--- src/rtl/tinycpu_ram_bridge_if.sv ---
// Bus bundle between tinycpu, the load/store bridge and the RAM0 port.
// master: the bridge's view (takes CPU requests, drives the RAM handshake).
// slave:  the surrounding CPU/RAM view.
interface tinycpu_ram_bridge_if;
  logic        cpu_req;
  logic        cpu_we;
  logic [31:0] cpu_addr;
  logic [31:0] cpu_wdata;
  logic [3:0]  cpu_be;
  logic [31:0] cpu_rdata;
  logic        cpu_ack;
  logic        cpu_err;
  logic        cpu_busy;

  logic [31:0] ram_raddr;
  logic [31:0] ram_rdata;
  logic        ram_ren;
  logic        ram_rvalid;
  logic [31:0] ram_waddr;
  logic [31:0] ram_wdata;
  logic        ram_wen;
  logic [3:0]  ram_sel;
  logic        ram_wready;

  modport master (
    input  cpu_req, cpu_we, cpu_addr, cpu_wdata, cpu_be,
    output cpu_rdata, cpu_ack, cpu_err, cpu_busy,
    output ram_raddr, ram_ren, ram_waddr, ram_wdata, ram_wen, ram_sel,
    input  ram_rdata, ram_rvalid, ram_wready
  );

  modport slave (
    output cpu_req, cpu_we, cpu_addr, cpu_wdata, cpu_be,
    input  cpu_rdata, cpu_ack, cpu_err, cpu_busy,
    input  ram_raddr, ram_ren, ram_waddr, ram_wdata, ram_wen, ram_sel,
    output ram_rdata, ram_rvalid, ram_wready
  );
endinterface

--- src/rtl/tinycpu_ram_bridge.sv ---
// tinycpu_ram_bridge: single-outstanding load/store bridge from tinycpu to RAM0.
// Optional wait timeout enabled by defining RAM_BRIDGE_TIMEOUT_EN.
//
// state   | meaning
// IDLE    | waiting for cpu_req; address checked and request latched here
// RD_WAIT | ram_ren held until ram_rvalid, read data captured
// WR_WAIT | ram_wen held until ram_wready
// RESP    | one-cycle cpu_ack or cpu_err to the CPU
module tinycpu_ram_bridge #(
  parameter logic [31:0] ADDR_LIMIT = 32'h0400_0000
`ifdef RAM_BRIDGE_TIMEOUT_EN
  , parameter int unsigned TIMEOUT = 255
`endif
) (
  input logic clk,
  input logic rst,
  tinycpu_ram_bridge_if.master bus
);

  typedef enum logic [1:0] {IDLE, RD_WAIT, WR_WAIT, RESP} state_t;

  state_t      state, state_next;
  logic [31:0] addr_q, wdata_q, rdata_q;
  logic [3:0]  be_q;
  logic        err_q, err_next;
  logic        addr_bad;

  assign addr_bad = (bus.cpu_addr[1:0] != 2'b00) || (bus.cpu_addr >= ADDR_LIMIT);

`ifdef RAM_BRIDGE_TIMEOUT_EN
  localparam logic [7:0] TMO = TIMEOUT[7:0];
  logic [7:0] cnt;
  logic       tmo_hit;

  // the limit is reached in the wait cycle whose index (1-based) equals TIMEOUT
  assign tmo_hit = ((cnt + 8'd1) == TMO);

  // wait-cycle counter: zero outside the wait states, so it starts at 0 on entry
  always_ff @(posedge clk) begin
    if (rst)
      cnt <= 8'd0;
    else if ((state == RD_WAIT) || (state == WR_WAIT))
      cnt <= cnt + 8'd1;
    else
      cnt <= 8'd0;
  end
`else
  logic tmo_hit;
  assign tmo_hit = 1'b0;
`endif

  // state register
  always_ff @(posedge clk) begin
    if (rst)
      state <= IDLE;
    else
      state <= state_next;
  end

  // next-state logic; a handshake in the limit cycle takes priority over the timeout
  always_comb begin
    state_next = state;
    err_next   = err_q;
    case (state)
      IDLE: begin
        if (bus.cpu_req) begin
          if (addr_bad) begin
            state_next = RESP;
            err_next   = 1'b1;
          end else if (bus.cpu_we && (bus.cpu_be == 4'b0000)) begin
            state_next = RESP;
            err_next   = 1'b0;
          end else if (bus.cpu_we) begin
            state_next = WR_WAIT;
            err_next   = 1'b0;
          end else begin
            state_next = RD_WAIT;
            err_next   = 1'b0;
          end
        end
      end
      RD_WAIT: begin
        if (bus.ram_rvalid) begin
          state_next = RESP;
        end else if (tmo_hit) begin
          state_next = RESP;
          err_next   = 1'b1;
        end
      end
      WR_WAIT: begin
        if (bus.ram_wready) begin
          state_next = RESP;
        end else if (tmo_hit) begin
          state_next = RESP;
          err_next   = 1'b1;
        end
      end
      RESP:    state_next = IDLE;
      default: state_next = IDLE;
    endcase
  end

  // request latch, response flag and read-data capture
  always_ff @(posedge clk) begin
    if (rst) begin
      addr_q  <= 32'd0;
      wdata_q <= 32'd0;
      be_q    <= 4'd0;
      err_q   <= 1'b0;
      rdata_q <= 32'd0;
    end else begin
      err_q <= err_next;
      if ((state == IDLE) && bus.cpu_req) begin
        addr_q  <= bus.cpu_addr;
        wdata_q <= bus.cpu_wdata;
        be_q    <= bus.cpu_be;
      end
      if ((state == RD_WAIT) && bus.ram_rvalid)
        rdata_q <= bus.ram_rdata;
    end
  end

  // outputs decode straight from state so ren/wen drop the cycle the FSM leaves a wait state
  assign bus.ram_ren   = (state == RD_WAIT);
  assign bus.ram_raddr = (state == RD_WAIT) ? addr_q : 32'd0;
  assign bus.ram_wen   = (state == WR_WAIT);
  assign bus.ram_waddr = (state == WR_WAIT) ? addr_q : 32'd0;
  assign bus.ram_wdata = (state == WR_WAIT) ? wdata_q : 32'd0;
  assign bus.ram_sel   = (state == WR_WAIT) ? be_q : 4'd0;

  assign bus.cpu_ack   = (state == RESP) && !err_q;
  assign bus.cpu_err   = (state == RESP) && err_q;
  assign bus.cpu_busy  = (state != IDLE);
  assign bus.cpu_rdata = rdata_q;

endmodule

--- src/flat_wrapper.sv ---
// flat-port wrapper written by rule: the top's interface ports become plain ports
module tinycpu_ram_bridge_flat 
#(
  parameter logic [31:0] ADDR_LIMIT = 32'h0400_0000

)
  (clk, rst, bus_cpu_req, bus_cpu_we, bus_cpu_addr, bus_cpu_wdata, bus_cpu_be, bus_cpu_rdata, bus_cpu_ack, bus_cpu_err, bus_cpu_busy, bus_ram_raddr, bus_ram_ren, bus_ram_waddr, bus_ram_wdata, bus_ram_wen, bus_ram_sel, bus_ram_rdata, bus_ram_rvalid, bus_ram_wready);
  tinycpu_ram_bridge_if bus_i ();
  input logic clk;
  input logic rst;
  input wire logic [$bits(bus_i.cpu_req)-1:0] bus_cpu_req;
  input wire logic [$bits(bus_i.cpu_we)-1:0] bus_cpu_we;
  input wire logic [$bits(bus_i.cpu_addr)-1:0] bus_cpu_addr;
  input wire logic [$bits(bus_i.cpu_wdata)-1:0] bus_cpu_wdata;
  input wire logic [$bits(bus_i.cpu_be)-1:0] bus_cpu_be;
  output wire logic [$bits(bus_i.cpu_rdata)-1:0] bus_cpu_rdata;
  output wire logic [$bits(bus_i.cpu_ack)-1:0] bus_cpu_ack;
  output wire logic [$bits(bus_i.cpu_err)-1:0] bus_cpu_err;
  output wire logic [$bits(bus_i.cpu_busy)-1:0] bus_cpu_busy;
  output wire logic [$bits(bus_i.ram_raddr)-1:0] bus_ram_raddr;
  output wire logic [$bits(bus_i.ram_ren)-1:0] bus_ram_ren;
  output wire logic [$bits(bus_i.ram_waddr)-1:0] bus_ram_waddr;
  output wire logic [$bits(bus_i.ram_wdata)-1:0] bus_ram_wdata;
  output wire logic [$bits(bus_i.ram_wen)-1:0] bus_ram_wen;
  output wire logic [$bits(bus_i.ram_sel)-1:0] bus_ram_sel;
  input wire logic [$bits(bus_i.ram_rdata)-1:0] bus_ram_rdata;
  input wire logic [$bits(bus_i.ram_rvalid)-1:0] bus_ram_rvalid;
  input wire logic [$bits(bus_i.ram_wready)-1:0] bus_ram_wready;
  assign bus_i.cpu_req = bus_cpu_req;
  assign bus_i.cpu_we = bus_cpu_we;
  assign bus_i.cpu_addr = bus_cpu_addr;
  assign bus_i.cpu_wdata = bus_cpu_wdata;
  assign bus_i.cpu_be = bus_cpu_be;
  assign bus_cpu_rdata = bus_i.cpu_rdata;
  assign bus_cpu_ack = bus_i.cpu_ack;
  assign bus_cpu_err = bus_i.cpu_err;
  assign bus_cpu_busy = bus_i.cpu_busy;
  assign bus_ram_raddr = bus_i.ram_raddr;
  assign bus_ram_ren = bus_i.ram_ren;
  assign bus_ram_waddr = bus_i.ram_waddr;
  assign bus_ram_wdata = bus_i.ram_wdata;
  assign bus_ram_wen = bus_i.ram_wen;
  assign bus_ram_sel = bus_i.ram_sel;
  assign bus_i.ram_rdata = bus_ram_rdata;
  assign bus_i.ram_rvalid = bus_ram_rvalid;
  assign bus_i.ram_wready = bus_ram_wready;
  tinycpu_ram_bridge #(.ADDR_LIMIT(ADDR_LIMIT)) u_core (.clk(clk), .rst(rst), .bus(bus_i));
endmodule
--- config.mk ---
export PLATFORM = ihp-sg13g2
export DESIGN_NAME = tinycpu_ram_bridge_flat
export DESIGN_NICKNAME = d
export VERILOG_FILES = /design/src/rtl/tinycpu_ram_bridge_if.sv /design/src/rtl/tinycpu_ram_bridge.sv /design/src/flat_wrapper.sv
export SDC_FILE = /design/constraint.sdc
export NUM_CORES = 1
export LEC_CHECK = 0
export ABC_AREA = 1
export BUFFER_PORTS_ARGS = -buffer_cell sg13g2_buf_2
export CAP_MARGIN = 20
export CORE_UTILIZATION = 31
export DETAILED_ROUTE_END_ITERATION = 7
export GPL_TIMING_DRIVEN = 0
export PLACE_DENSITY = 0.55
export SLEW_MARGIN = 20
export SYNTH_ARGS = -nofsm -noshare
export SYNTH_HDL_FRONTEND = slang
export SYNTH_SLANG_ARGS = --single-unit
--- constraint.sdc ---
create_clock -name clk -period 1.3 [get_ports clk]
set_input_delay 0.26 -clock clk [delete_from_list [all_inputs] [get_ports clk]]
set_output_delay 0.26 -clock clk [all_outputs]
set_load 0.01 [all_outputs]
--- ihp-sg13g2_excerpts/config.mk ---
# From ihp-sg13g2/config.mk (excerpt)
# A value set with ?= is a default, which the design's own settings replace.
export DONT_USE_CELLS += \
sg13g2_lgcp_1 \
sg13g2_sighold \
sg13g2_slgcp_1 \
sg13g2_dfrbp_2
export IO_PLACER_V ?= Metal2
export IO_PLACER_H ?= Metal3
export CORE_MARGIN ?= 17.5
export PLACE_DENSITY ?= 0.65
export MIN_ROUTING_LAYER    ?= Metal2
export MAX_ROUTING_LAYER    ?= Metal5
--- ihp-sg13g2_excerpts/tech.lef ---
# From ihp-sg13g2/lef/sg13g2_tech.lef (excerpt)
LAYER Metal1
  TYPE ROUTING ;
  DIRECTION HORIZONTAL ;
  PITCH 0.42 ;
  WIDTH 0.16 ;
END Metal1
LAYER Metal2
  TYPE ROUTING ;
  DIRECTION VERTICAL ;
  PITCH 0.48 ;
  WIDTH 0.20 ;
END Metal2
LAYER Metal3
  TYPE ROUTING ;
  DIRECTION HORIZONTAL ;
  PITCH 0.42 ;
  WIDTH 0.20 ;
END Metal3
LAYER Metal4
  TYPE ROUTING ;
  DIRECTION VERTICAL ;
  PITCH 0.48 ;
  WIDTH 0.20 ;
END Metal4
LAYER Metal5
  TYPE ROUTING ;
  DIRECTION HORIZONTAL ;
  PITCH 0.42 ;
  WIDTH 0.20 ;
END Metal5
# From ihp-sg13g2/lef/sg13g2_stdcell.lef (excerpt)
SITE CoreSite
  CLASS CORE ;
  SIZE 0.48 BY 3.78 ;
END CoreSite
--- ihp-sg13g2_excerpts/setRC.tcl ---
# From ihp-sg13g2/setRC.tcl (excerpt)
# kohm/um and pF/um, for estimates until the routed wires are extracted.
set_layer_rc -layer Metal2 -resistance 2.53519E-03 -capacitance 1.69121E-04
set_layer_rc -layer Metal3 -resistance 1.54329E-03 -capacitance 1.82832E-04
set_layer_rc -layer Metal4 -resistance 6.31424E-04 -capacitance 1.66454E-04
set_layer_rc -layer Metal5 -resistance 6.84051E-04 -capacitance 8.57431E-05
set_wire_rc -signal -resistance 2.07259E-03 -capacitance 1.73072E-04
set_wire_rc -clock -resistance 2.48603E-03 -capacitance 1.44812E-04
--- ihp-sg13g2_excerpts/cells.lib ---
/* An excerpt, not the whole library; the values are those that the flow read. It holds, for a
   selection of cell families, the type with the most instances after synthesis (run 1). Some cells
   of the worst setup path after synthesis (run 1) are included. Some of that path's arcs have their
   delay table, in full. Other cells, attributes and tables are omitted. */
/* ihp-sg13g2/lib/sg13g2_stdcell_typ_1p20V_25C.lib */
library (sg13g2_stdcell_typ_1p20V_25C) {
  delay_model : table_lookup;
  capacitive_load_unit (1,pf);
  leakage_power_unit : "1pW";
  time_unit : "1ns";
  voltage_unit : "1V";
  nom_temperature : 25;
  nom_voltage : 1.2;
  operating_conditions (sg13g2_stdcell_typ_1p20V_25C) {
    process : 1;
    temperature : 25;
    voltage : 1.2;
  }
  lu_table_template (TIMING_DELAY_7x7ds1) {
    variable_1 : input_net_transition;
    variable_2 : total_output_net_capacitance;
  }
  cell (sg13g2_buf_4) {
    area : 14.5152;
    pin (X) {
      direction : "output";
      function : "A";
      timing () {
        related_pin : "A";
        timing_sense : positive_unate;
        timing_type : combinational;
        cell_fall (TIMING_DELAY_7x7ds1) {
          index_1 ("0.0186, 0.0966, 0.174, 0.3294, 0.6408, 1.263, 2.5074");
          index_2 ("0.001, 0.0936, 0.156, 0.2592, 0.432, 0.72, 1.2");
          values ( \
            "0.0624446, 0.126646, 0.162059, 0.219971, 0.3164, 0.47678, 0.744084", \
            "0.0998451, 0.165055, 0.200625, 0.258456, 0.354944, 0.515315, 0.782426", \
            "0.124525, 0.191821, 0.227359, 0.285247, 0.381483, 0.541902, 0.809068", \
            "0.159644, 0.231784, 0.267445, 0.325087, 0.421314, 0.581694, 0.848629", \
            "0.206049, 0.287523, 0.324136, 0.381138, 0.476863, 0.636349, 0.903047", \
            "0.260422, 0.356317, 0.393672, 0.451581, 0.546171, 0.704788, 0.970741", \
            "0.316414, 0.433542, 0.476436, 0.536923, 0.632485, 0.792146, 1.05667" \
          );
        }
      }
    }
    pin (A) {
      direction : "input";
      capacitance : 0.00370215;
    }
  }
  cell (sg13g2_dfrbpq_1) {
    area : 48.9888;
    cell_leakage_power : 510.516;
    pin (Q) {
      direction : "output";
      function : "IQ";
    }
    pin (CLK) {
      direction : "input";
      capacitance : 0.00276968;
    }
    pin (D) {
      direction : "input";
      capacitance : 0.00141962;
    }
    pin (RESET_B) {
      direction : "input";
      capacitance : 0.00508666;
    }
    ff (IQ,IQN) {
      clear : "RESET_B'";
      clocked_on : "CLK";
      next_state : "D";
    }
  }
  cell (sg13g2_inv_1) {
    area : 5.4432;
    cell_leakage_power : 63.0032;
    pin (Y) {
      direction : "output";
      function : "!(A)";
    }
    pin (A) {
      direction : "input";
      capacitance : 0.00286745;
    }
  }
  cell (sg13g2_inv_4) {
    area : 10.8864;
    pin (Y) {
      direction : "output";
      function : "!(A)";
      timing () {
        related_pin : "A";
        timing_sense : negative_unate;
        timing_type : combinational;
        cell_fall (TIMING_DELAY_7x7ds1) {
          index_1 ("0.0186, 0.0966, 0.174, 0.3294, 0.6408, 1.263, 2.5074");
          index_2 ("0.001, 0.0936, 0.156, 0.2592, 0.432, 0.72, 1.2");
          values ( \
            "0.0162646, 0.0721143, 0.106943, 0.164463, 0.260761, 0.421334, 0.688736", \
            "0.0319803, 0.117677, 0.155566, 0.214491, 0.310953, 0.471342, 0.73874", \
            "0.0399339, 0.151627, 0.196367, 0.260684, 0.359729, 0.520436, 0.787565", \
            "0.0498548, 0.202455, 0.260076, 0.338028, 0.4494, 0.616963, 0.884761", \
            "0.0632911, 0.277363, 0.355427, 0.458509, 0.59727, 0.791468, 1.07765", \
            "0.0809626, 0.381209, 0.492814, 0.63427, 0.822692, 1.06998, 1.41155", \
            "0.10351, 0.516585, 0.67809, 0.883321, 1.14304, 1.48649, 1.93155" \
          );
        }
      }
    }
    pin (A) {
      direction : "input";
      capacitance : 0.0112211;
    }
  }
  cell (sg13g2_nor2_1) {
    area : 7.2576;
    cell_leakage_power : 82.9235;
    pin (Y) {
      direction : "output";
      function : "!(A+B)";
      timing () {
        related_pin : "B";
        timing_sense : negative_unate;
        timing_type : combinational;
        cell_rise (TIMING_DELAY_7x7ds1) {
          index_1 ("0.0186, 0.0966, 0.174, 0.3294, 0.6408, 1.263, 2.5074");
          index_2 ("0.001, 0.0234, 0.039, 0.0648, 0.108, 0.18, 0.3");
          values ( \
            "0.0354437, 0.167884, 0.257977, 0.406183, 0.654438, 1.06774, 1.75696", \
            "0.0583183, 0.203188, 0.293381, 0.442158, 0.690831, 1.10461, 1.79402", \
            "0.0706742, 0.236449, 0.327929, 0.476635, 0.725244, 1.14, 1.82824", \
            "0.0875366, 0.294866, 0.395804, 0.54924, 0.798443, 1.21217, 1.90141", \
            "0.110238, 0.382659, 0.507416, 0.682432, 0.944948, 1.36212, 2.05097", \
            "0.139966, 0.503209, 0.664244, 0.885028, 1.19355, 1.64636, 2.34522", \
            "0.178398, 0.659607, 0.878351, 1.16965, 1.5666, 2.11326, 2.89652" \
          );
        }
      }
    }
    pin (A) {
      direction : "input";
      capacitance : 0.00304068;
    }
    pin (B) {
      direction : "input";
      capacitance : 0.00291906;
    }
  }
}
# The excerpt's cells in the synthesized netlist (run 1)
# synth_cell_usage
lib_cell	n	total_area_um2
inv_1	110	598.8
nor2_1	109	791.1
dfrbpq_1	103	5045.8
buf_4	6	87.1
inv_4	1	10.9
other types (15)	265	2656.3
total	594	9189.9

# Worst setup path after synthesis (run 1), arc by arc
# No wires, ideal clock.
# synth_launch
path_kind	reg-to-output
launch_clock_arrival_ns	0.0000
# synth_arcs
lib_cell	arc	edges	input_slew_ns	output_load_pF	cell_delay_ns
dfrbpq_1	CLK->Q	rise->rise	0.0000	0.0197	0.2018
inv_4	A->Y	rise->fall	0.0891	0.0170	0.0448
nor2_2	B->Y	fall->rise	0.0309	0.0189	0.0906
inv_2	A->Y	rise->fall	0.0981	0.0125	0.0553
buf_4	A->X	fall->fall	0.0386	0.0279	0.0908
buf_2	A->X	fall->fall	0.0365	0.0284	0.1064
nor2_1	B->Y	fall->rise	0.0558	0.0100	0.1019
# synth_path_end
t_arrival_ns	0.6917
required_ns	1.0400
setup_slack_ns	0.3483

==> results of run 1 <==
## Yosys cell counts (all sizes together)
cell type  number
buf            44
o21ai         101
nand2b          2
dfrbpq        103
a21oi         104
inv           112
nor2          112
tiehi           1
nor3            1
nand2          13
and3            1
## logic make-up after synthesis
logic type	after synthesis
buffers and inverters	156
flip-flops	103
AO/OA/AOI/OAI	205
AND/OR/NAND/NOR	129
other	1
## critical path: stages (launching register included)
cell and delay [ns]:
dfrbpq_2 0.20, inv_4 0.03, nor2_2 0.08, inv_4 0.06, buf_1 0.09, buf_8 0.08
buf_4 0.10, nor2_1 0.08, buf_2 0.11
## path summary, 6_finish.rpt
kind,startpoint,endpoint,slack [ns],cells after the start
setup reg to reg,u_core.state[1],u_core.bus.cpu_rdata[29],0.03,12
hold / removal,rst,u_core.state[1],0.12,2
setup / recovery,u_core.state[1],bus_ram_waddr[3],-0.09,8
hold reg to reg,u_core.wdata_q[17],u_core.wdata_q[17],0.29,2
## cell type report
type	instances	area, um^2
sequential	103	5049
tie	103	747.5
buffer	42	874.5
multi-input combinational	334	3079
fill	1800	15010
clock buffer	17	749.3
inverter	112	620.5
clock inverter	9	48.99
timing repair buffer	305	3052
## registers in the layout (all words and copies together), names as in the netlist
name / count
u_core.err_q: 1
u_core.be_q: 4
u_core.wdata_q: 32
u_core.bus.cpu_rdata: 32
u_core.state: 2
u_core.addr_q: 32
## metal layers
layer,vias up,part of all wire
Metal5,-,0
Metal4,0,0.0069
Metal3,26,0.46
Metal2,2090,0.54
Metal1,2703,-
## power groups by stage
| stage | clock [mW] | combinational, mW | sequential, mW |
|---|---|---|---|
| global placement | 0 | 1.29 | 4.87 |
| finish | 2.82 | 1.78 | 4.83 |
| detailed placement | 0 | 1.38 | 4.87 |
| floorplan | 0 | 0.740 | 4.87 |
| global route | 3.01 | 1.95 | 4.85 |
| CTS | 2.90 | 1.59 | 4.83 |
## repair_timing
item / in CTS / in global routing
setup buffers: 11 / 10
pin swaps: 1 / 1
gates resized for setup: 72 / 71
endpoints found under the hold margin: 0 / 0
setup endpoints to repair: 159 / 124
## per-stage QoR
stage,area [um^2],instances,hold WS [ns],utilization,worst slack (ns)
CTS,13720,1016,0.1066,0.4693,-0.1007
floorplan,9930,696,0.2688,-,0.3483
global placement,12130,938,0.2802,0.4148,0.1494
global route,14220,1025,0.1047,0.4865,-0.1514
finish,14220,1025,0.1160,0.4865,-0.08933
detailed placement,12440,981,0.2824,0.4255,-0.2579
==> run summary, run 1 <==
Status - finished with violations
Failing checks - fanout limit, setup timing
Max-cap violations - 0
NetSw - 1.945 mW
Num Clock Sinks - 103
Max Slew Vio Count - 0
Clock Latency Late Sink - 0.30 ns
Final WS setup - -0.08933 ns
Setup TNS - -2.294 ns
Commonest non-fill, non-tap cell in the layout - buf_2
Row count - 45
Clock skew - 0.004754 ns
Clk slew on worst S/H paths - 0.03 ns
Metal3 WL post-DR - 11820 um
Crit start category - flip-flop
Share of the synthesized area in the top cell type - 0.5491
Antenna-violating nets left - 0
Synth Cell Area - 0.009190 mm^2
Mux cell area share after synthesis - 0
Hold Buf Count CTS - 0
XOR/XNOR Fraction of Synth Area - 0
DP HPWL - 21180 um
Metal3 Usage GRT - 0.1292
Final Wtd Congestion - 0.5628
Global Route Usage Sum - 0.07874
Compound-Gate Fraction of Synth Area - 0.2071
Cts bufs inserted - 17
CTS tree - done
Die width - 207.2 um
Gr ovfl total - 0
WL final - 25960 um
I/O pin total - 243
Total Power - 9.437 mW
Metal4 routed WL - 178 um
Fin crit share - 1.069
Fmax - 719.8 MHz
PortBufs - 242
Crit Path Class - flip-flop to output pin
Cell Int Power - 7.491 mW
TAP cells - 0
Top cells by area, synth - dfrbpq_1, o21ai_1, a21oi_1
Comb power frac - 0.189
Fin crit period - 1.389 ns
DRC - 0
Crit path arrival time - 1.13 ns
Busiest grt layer - Metal2
Sequential share of power - 0.512
H-tree depth - 4
PwrDens - 663.6 mW/mm^2
Vias in the first global route - 5138
Initial DRC Count - 181
Lkg Pwr - 1028 nW
Initial Util - 0.3144
Initial antenna violation count - 0
Most frequent cells in the layout - buf_2, inv_1, tiehi
Mapped Cells - 594
Syn avg cell area - 15.47 um^2
Post-synthesis simple-gate area fraction - 0.1050
DR WL/cell - 25.33 um
Final hold vios - 0
Avg Vias per Cell - 4.701
Max IR drop VDD - 7.521 mV
Rel. slew slack - 0.8860
Worst-Margin Slew - 0.2857 ns
Clk pwr share - 0.299
Die area - 0.04292 mm^2
Max-fanout violation count - 1
Drt pass-1 iters - 4
GRT Metal2 Usage - 0.1918
Core Area - 0.02923 mm^2
First-pass GRT wire length - 37140 um
P&R area growth vs syn - 54.75%
Root buf cell - buf_8
CP endpoint kind - output pin
RSZ-0062 raised after global routing - yes
Sequential fraction of the synthesis area - 0.5491
Yosys Warn Count - 1
Largest net degree at the start of global routing - 17
Max Root-Sink Buffers - 2
Vias - 4819
HP Class - input port to flip-flop
Number of antenna diodes - 0
Crit Path Max Fanout - 8
Main combinational cell family by area after synthesis - compound AO/OA/AOI/OAI gates
Largest area contributor in the netlist - dfrbpq_1
Sw frac - 0.2061
Yosys cell types - 20
Nets@finish - 1124
DRT Metal2 WL - 13960 um
# setup viols final - 74
Layout cell share with drive strength beyond 1 - 0.3893
Die Span Y - 207.2 um
Synth Register Bits - 103
Metal4 Resource Use GR - 0
Critical Path RT - 1.04 ns
Power figures use the tool's default switching activity.
==> run 2: changes to the inputs <==
--- a/config.mk
+++ b/config.mk
@@ -8,10 +8,11 @@
 export ABC_AREA = 1
 export BUFFER_PORTS_ARGS = -buffer_cell sg13g2_buf_2
 export CAP_MARGIN = 20
-export CORE_UTILIZATION = 31
+export CORE_ASPECT_RATIO = 1.1
+export CORE_UTILIZATION = 34
 export DETAILED_ROUTE_END_ITERATION = 7
 export GPL_TIMING_DRIVEN = 0
-export PLACE_DENSITY = 0.55
+export PLACE_DENSITY = 0.59
 export SLEW_MARGIN = 20
 export SYNTH_ARGS = -nofsm -noshare
 export SYNTH_HDL_FRONTEND = slang
==> run 2 against run 1 <==
Against the previous run: the flow still finishes with violations (fanout limit, setup timing); combinational power about the same; wire length decreased by 1.7%; first-iteration DRC count decreased by 20%; non-clock buffer count increased by 3; setup slack got worse by 0.023 ns; total power decreased by 0.39%.
==> run summary, run 2 (synthesized netlist as in run 1, its figures left out) <==
Final hold vios - 0 (unchanged)
Fin crit period - 1.413 ns (+0.02350 ns)
Metal4 routed WL - 328 um (+84%)
Vias - 4839 (+0.42%)
PwrDens - 662.2 mW/mm^2 (-0.20%)
Clock Latency Late Sink - 0.30 ns (about the same)
Crit start category - flip-flop
Commonest non-fill, non-tap cell in the layout - buf_2
Root buf cell - buf_8
Hold Path Stages - 2 (unchanged)
Vias in the first global route - 5119 (-0.37%)
I/O pin total - 243 (unchanged)
Initial DRC Count - 144 (-20%)
First-pass GRT wire length - 37500 um (+0.99%)
Worst-Margin Slew - 0.2355 ns (-0.05018 ns)
Crit Path Max Fanout - 8 (unchanged)
Max-cap violations - 0 (unchanged)
Initial Util - 0.3453 (+0.03086)
Footprint of the multi-input gates - 0.003065 mm^2 (-0.47%)
Row count - 45 (unchanged)
HP Class - input port to flip-flop
Min-delay src - rst
Die width - 191.8 um (-7.4%)
CP endpoint kind - output pin
WL final - 25510 um (-1.7%)
Metal3 WL post-DR - 11120 um (-5.9%)
Clock skew - 0.003096 ns (-0.001658 ns)
Fin crit share - 1.087 (+0.01807)
Final cell count without fillers - 1028 (+0.29%)
Most frequent cells in the layout - buf_2, inv_1, tiehi
Die area - 0.03978 mm^2 (-7.3%)
Layout cell share with drive strength beyond 1 - 0.3852 (-0.004054)
DRC - 0 (unchanged)
RR Endpoint - u_core.bus.cpu_rdata[24]
# setup viols final - 87 (+18%)
Critical R2R Launch - u_core.state[1]
DR WL/cell - 24.81 um (-2.0%)
Antenna-violating nets left - 0 (unchanged)
P&R area growth vs syn - 54.45%
Status - finished with violations
Global Route Usage Sum - 0.08578 (+0.007044)
Core Area - 0.02662 mm^2 (-8.9%)
DP HPWL - 20630 um (-2.6%)
Lkg Pwr - 868.1 nW (-16%)
R2R cell count - 11 (-1)
Avg Vias per Cell - 4.707 (+0.12%)
Drt pass-1 iters - 4 (unchanged)
CTS tree - done
Setup TNS - -4.726 ns (-2.432 ns)
Max Root-Sink Buffers - 2 (unchanged)
Failing checks - fanout limit, setup timing
PortBufs - 242 (unchanged)
Die Span Y - 207.4 um (+0.12%)
RSZ-0062 raised after global routing - yes
H-tree depth - 4 (unchanged)
Max IR drop VDD - 16.28 mV (+120%)
Max-fanout violation count - 1 (unchanged)
Nets@finish - 1127 (+0.27%)
Cells after DPL - 981 (unchanged)
Gr ovfl total - 0 (unchanged)
Sequential Area - 0.005049 mm^2 (unchanged)
Number of antenna diodes - 0 (unchanged)
Total Power - 9.400 mW (-0.39%)
Max Slew Vio Count - 0 (unchanged)
Final Wtd Congestion - 0.5813 (+3.3%)
Final WS setup - -0.1128 ns (-0.02350 ns)
R2R setup slack - 0.09 ns (+0.06 ns)
Largest net degree at the start of global routing - 17 (unchanged)
Fillers - 1579 (-12%)
Rel. slew slack - 0.9061 (+0.02001)
Num Clock Sinks - 103 (unchanged)
DRT Metal2 WL - 14060 um (+0.69%)
Fmax - 707.8 MHz (-1.7%)
Initial antenna violation count - 0 (unchanged)
Finished Core Util - 0.5333 (+0.04673)
Hold Buf Count CTS - 0 (unchanged)
Crit path arrival time - 1.15 ns (+0.02 ns)
Cts bufs inserted - 17 (unchanged)
Min-Delay Endpoint - u_core.state[0]
Crit Path Class - flip-flop to output pin
TAP cells - 0 (unchanged)
Clk slew on worst S/H paths - 0.03 ns (about the same)
Critical Path RT - 1.04 ns (about the same)
run 2: cell types whose count changed in the layout (fill, tap and decap cells not counted), sizes merged:
cell | previous run | this run
buf | 364 | 367
run 2: how the worst max path moves through the flow:
stage,start,to
finish,u_core.state[1],bus_ram_waddr[26]
global route,u_core.state[1],bus_ram_waddr[27]
CTS,u_core.state[1],bus_ram_wen
detailed placement,u_core.state[0],u_core.bus.cpu_rdata[31]
global placement,u_core.state[1],bus_ram_waddr[24]
floorplan,u_core.state[1],bus_ram_waddr[11]
run 2: final cells by class:
class                   count  area share
repair buffers            309      0.2227
tie cells                 103     0.05267
flip-flops and latches    103      0.3557
clock buffers              17     0.05279
clock inverters             9    0.003451
inverters                 112     0.04372
multi-input cells         334      0.2159
plain buffers              41     0.05305
run 2: per-stage QoR:
step / setup WS (ns) / hold WS [ns] / instance area [um^2]
after floorplan: 0.3483 / 0.2688 / 9930
after global placement: 0.1528 / 0.2793 / 12130
after detailed placement: -0.2616 / 0.2826 / 12440
after CTS: -0.1129 / 0.07971 / 14010
after global routing: -0.2149 / 0.07415 / 14190
final: -0.1128 / 0.09878 / 14190
run 2: routing by layer:
metal | up-vias | GRT usage | share of wire
Metal1 | 2715 | - | -
Metal2 | 2082 | 0.2181 | 0.55
Metal3 | 42 | 0.1338 | 0.44
Metal4 | 0 | 0 | 0.013
Metal5 | - | 0 | 0
run 2: critical path, cell delays in order (launching register included):
cell and delay (ns):
dfrbpq_2 0.20, inv_4 0.03, nor2_2 0.05, buf_2 0.09, inv_4 0.04, buf_8 0.08, buf_16 0.08, buf_16 0.07
buf_16 0.08, nor2_2 0.05, buf_2 0.09
run 2: repair_timing:
action | in CTS | in global routing
pin swaps | 2 | 4
resized for setup | 108 | 35
setup buffers | 17 | 10
endpoints found under the hold margin | 0 | 0
setup endpoints to repair | 158 | 146
run 2: power breakdown:
group / internal [mW] / switching (mW)
logic: 0.858 / 0.900
clock network: 1.86 / 0.945
registers: 4.76 / 0.0738
total: 7.48 / 1.92
==> run 3: changes to the inputs <==
==> constraint.sdc (replaced) <==
create_clock -name clk -period 1.5 [get_ports clk]
set_input_delay 0.3 -clock clk [delete_from_list [all_inputs] [get_ports clk]]
set_output_delay 0.3 -clock clk [all_outputs]
set_load 0.01 [all_outputs]
==> run 3 against run 2 <==
Against the previous run: the flow finishes with violations (fanout limit); utilization shrank 2.1 points; non-clock buffer count is 9 lower; critical path depth is the same; first-iteration DRC count rose by 11%; global-route usage down 0.16 points; sequential share of layout area rose by 1.5 points; combinational power shrank 25%.
==> run summary, run 3 (synthesized netlist as in run 1, its figures left out) <==
Max-cap violations - 0 (unchanged)
HP Class - input port to flip-flop
TAP cells - 0 (unchanged)
Crit path arrival time - 1.17 ns (+0.02 ns)
Layout cell share with drive strength beyond 1 - 0.3297 (-0.05548)
Cell Int Power - 6.334 mW (-15%)
PwrDens - 582.7 mW/mm^2 (-12%)
Worst-Margin Slew - 0.2500 ns (+0.01444 ns)
Final cell count without fillers - 1019 (-0.88%)
Fin crit share - 0.9768
Row count - 45 (unchanged)
Die Span Y - 207.4 um (unchanged)
Critical R2R Launch - u_core.state[0]
Root buf cell - buf_8
Crit Path Max Fanout - 8 (unchanged)
Clock Latency Late Sink - 0.30 ns (about the same)
R2R setup slack - 0.16 ns (+0.07 ns)
Die area - 0.03978 mm^2 (unchanged)
Max-fanout violation count - 1 (unchanged)
Sequential share of power - 0.527 (+0.013)
PortBufs - 242 (unchanged)
DP HPWL - 20630 um (unchanged)
Clk pwr share - 0.306 (+0.007)
Cts bufs inserted - 17 (unchanged)
Critical Path Most Common Cell - buf_16
Max incr delay on CP - 0.20 ns (about the same)
Global Route Usage Sum - 0.08422 (-0.001557)
Min-delay src - rst
Max Slew Vio Count - 0 (unchanged)
NetSw - 1.610 mW (-16%)
Metal3 Usage GRT - 0.1338 (unchanged)
Die width - 191.8 um (unchanged)
Comb power frac - 0.166 (-0.021)
Fin crit period - 1.465 ns
CP Cell Sequence - inv_4 > nor2_2 > buf_2 > inv_4 > buf_8 > buf_16 > buf_16 > buf_16 > nor2_2 > buf_2
Vias in the first global route - 5075 (-0.86%)
Final hold vios - 0 (unchanged)
Nets@finish - 1118 (-0.80%)
Failing checks - fanout limit
CP startpoint - u_core.state[1]
Avg Vias per Cell - 4.743 (+0.76%)
Largest net degree at the start of global routing - 17 (unchanged)
Initial antenna violation count - 0 (unchanged)
H-tree depth - 4 (unchanged)
Clk slew on worst S/H paths - 0.03 ns (about the same)
CTS tree - done
Initial Util - 0.3453 (unchanged)
DRC - 0 (unchanged)
Busiest grt layer - Metal2
WL final - 25190 um (-1.3%)
Top delay family on crit path - buffers and inverters
Status - finished with violations
Hold Buf Count CTS - 0 (unchanged)
R2R cell count - 9 (-2)
Gr ovfl total - 0 (unchanged)
Dpl ws - -0.07638 ns (+0.1852 ns)
Crit Path Class - flip-flop to output pin
Initial DRC Count - 160 (+11%)
Number of antenna diodes - 0 (unchanged)
Cells after DPL - 981 (unchanged)
Fmax - 682.5 MHz
RSZ-0062 raised after global routing - yes
WP buf/inv - 8 (unchanged)
Metal4 Resource Use GR - 0 (unchanged)
Commonest non-fill, non-tap cell in the layout - buf_2
Sw frac - 0.2027 (-0.001427)
Most frequent cells in the layout - buf_2, inv_1, tiehi
Rel. slew slack - 0.9003 (-0.005758)
First-pass GRT wire length - 36810 um (-1.8%)
Final hold slack - 0.1367 ns (+0.03789 ns)
# setup viols final - 0 (-100%)
RR Endpoint - u_core.bus.cpu_rdata[24]
Antenna-violating nets left - 0 (unchanged)
Lkg Pwr - 889.4 nW (+2.4%)
CP max stage cell - dfrbpq_2
Num Clock Sinks - 103 (unchanged)
Drt pass-1 iters - 4 (unchanged)
CP endpoint kind - output pin
P&R area growth vs syn - 48.37%
Final WS setup - 0.03483 ns (+0.1477 ns)
Clock skew - 0.002839 ns (-0.0002577 ns)
Core Area - 0.02662 mm^2 (unchanged)
Critical Path RT - 1.20 ns (+0.16 ns)
GRT Metal2 Usage - 0.2110 (-0.007083)
Final Wtd Congestion - 0.5813 (unchanged)
I/O pin total - 243 (unchanged)
Max IR drop VDD - 10.24 mV (-37%)
Min-Delay Endpoint - u_core.state[0]
DR WL/cell - 24.72 um (-0.38%)
Crit start category - flip-flop
Vias - 4833 (-0.12%)
Max Root-Sink Buffers - 2 (unchanged)
Hold Path Stages - 2 (unchanged)
==> run 3: cell count changes in the layout (fill, tap and decap cells not counted) <==
cell	previous run	this run
buf_16	27	23
nor2_1	57	92
nor3_1	0	1
buf_2	262	255
nor2_2	55	20
buf_1	41	56
nor3_2	1	0
buf_4	12	10
buf_8	25	14
==> run 3: timing repair <==
action,4_1_cts,5_1_grt
gates resized for setup,16,35
gates cloned,0,0
endpoints found under the setup margin,89,85
setup buffers,9,5
pin swaps,1,2
==> run 3: worst max path at each step <==
stage | endpoint | slack (ns) | cells after the start
final | bus_ram_waddr[24] | 0.03 | 10
after detailed placement | u_core.bus.cpu_rdata[31] | -0.08 | 9
after global placement | bus_ram_waddr[24] | 0.31 | 7
after CTS | bus_ram_wen | -0.01 | 11
after global routing | bus_ram_waddr[27] | -0.06 | 10
after floorplan | bus_ram_waddr[11] | 0.51 | 6
==> run 3: through the flow <==
step	area [um^2]	total power, mW	utilization	setup TNS, ns
after floorplan	9930	4.865	-	0
after global placement	12130	5.327	0.4556	0
after detailed placement	12440	5.413	0.4673	-1.273
after CTS	13380	7.933	0.5029	-0.01172
after global routing	13640	8.269	0.5123	-0.5723
final	13640	7.945	0.5123	0
==> run 3: cell type report <==
class | instances | area, um^2
tie cells | 103 | 747.5
multi-input cells | 334 | 2930
clock buffers | 17 | 749.3
fillers | 1614 | 12980
flip-flops and latches | 103 | 5049
repair buffers | 297 | 2756
inverters | 112 | 620.5
plain buffers | 44 | 733.0
clock inverters | 9 | 48.99
==> run 3: worst reg2reg max path: cells and delay by family (launching register included) <==
| kind | cells | stage delay (ns) |
|---|---|---|
| flops | 1 | 0.22 |
| buf+inv | 5 | 0.70 |
| simple gates | 2 | 0.13 |
| compound gates | 2 | 0.17 |
==> run 3: power by group through the flow <==
| stage | Clock (mW) | Combinational, mW | Sequential (mW) |
|---|---|---|---|
| final | 2.43 | 1.32 | 4.19 |
| after CTS | 2.50 | 1.24 | 4.19 |
| after global routing | 2.60 | 1.47 | 4.20 |
| after global placement | 0 | 1.11 | 4.22 |
| after detailed placement | 0 | 1.19 | 4.22 |
| after floorplan | 0 | 0.641 | 4.22 |
==> run 3: routing by layer <==
metal | vias up | part of all wire | wire length (um)
Metal3 | 30 | 0.44 | 11100
Metal2 | 2108 | 0.56 | 13990
Metal4 | 0 | 0.0040 | 101
Metal1 | 2695 | - | -
Metal5 | - | 0 | 0
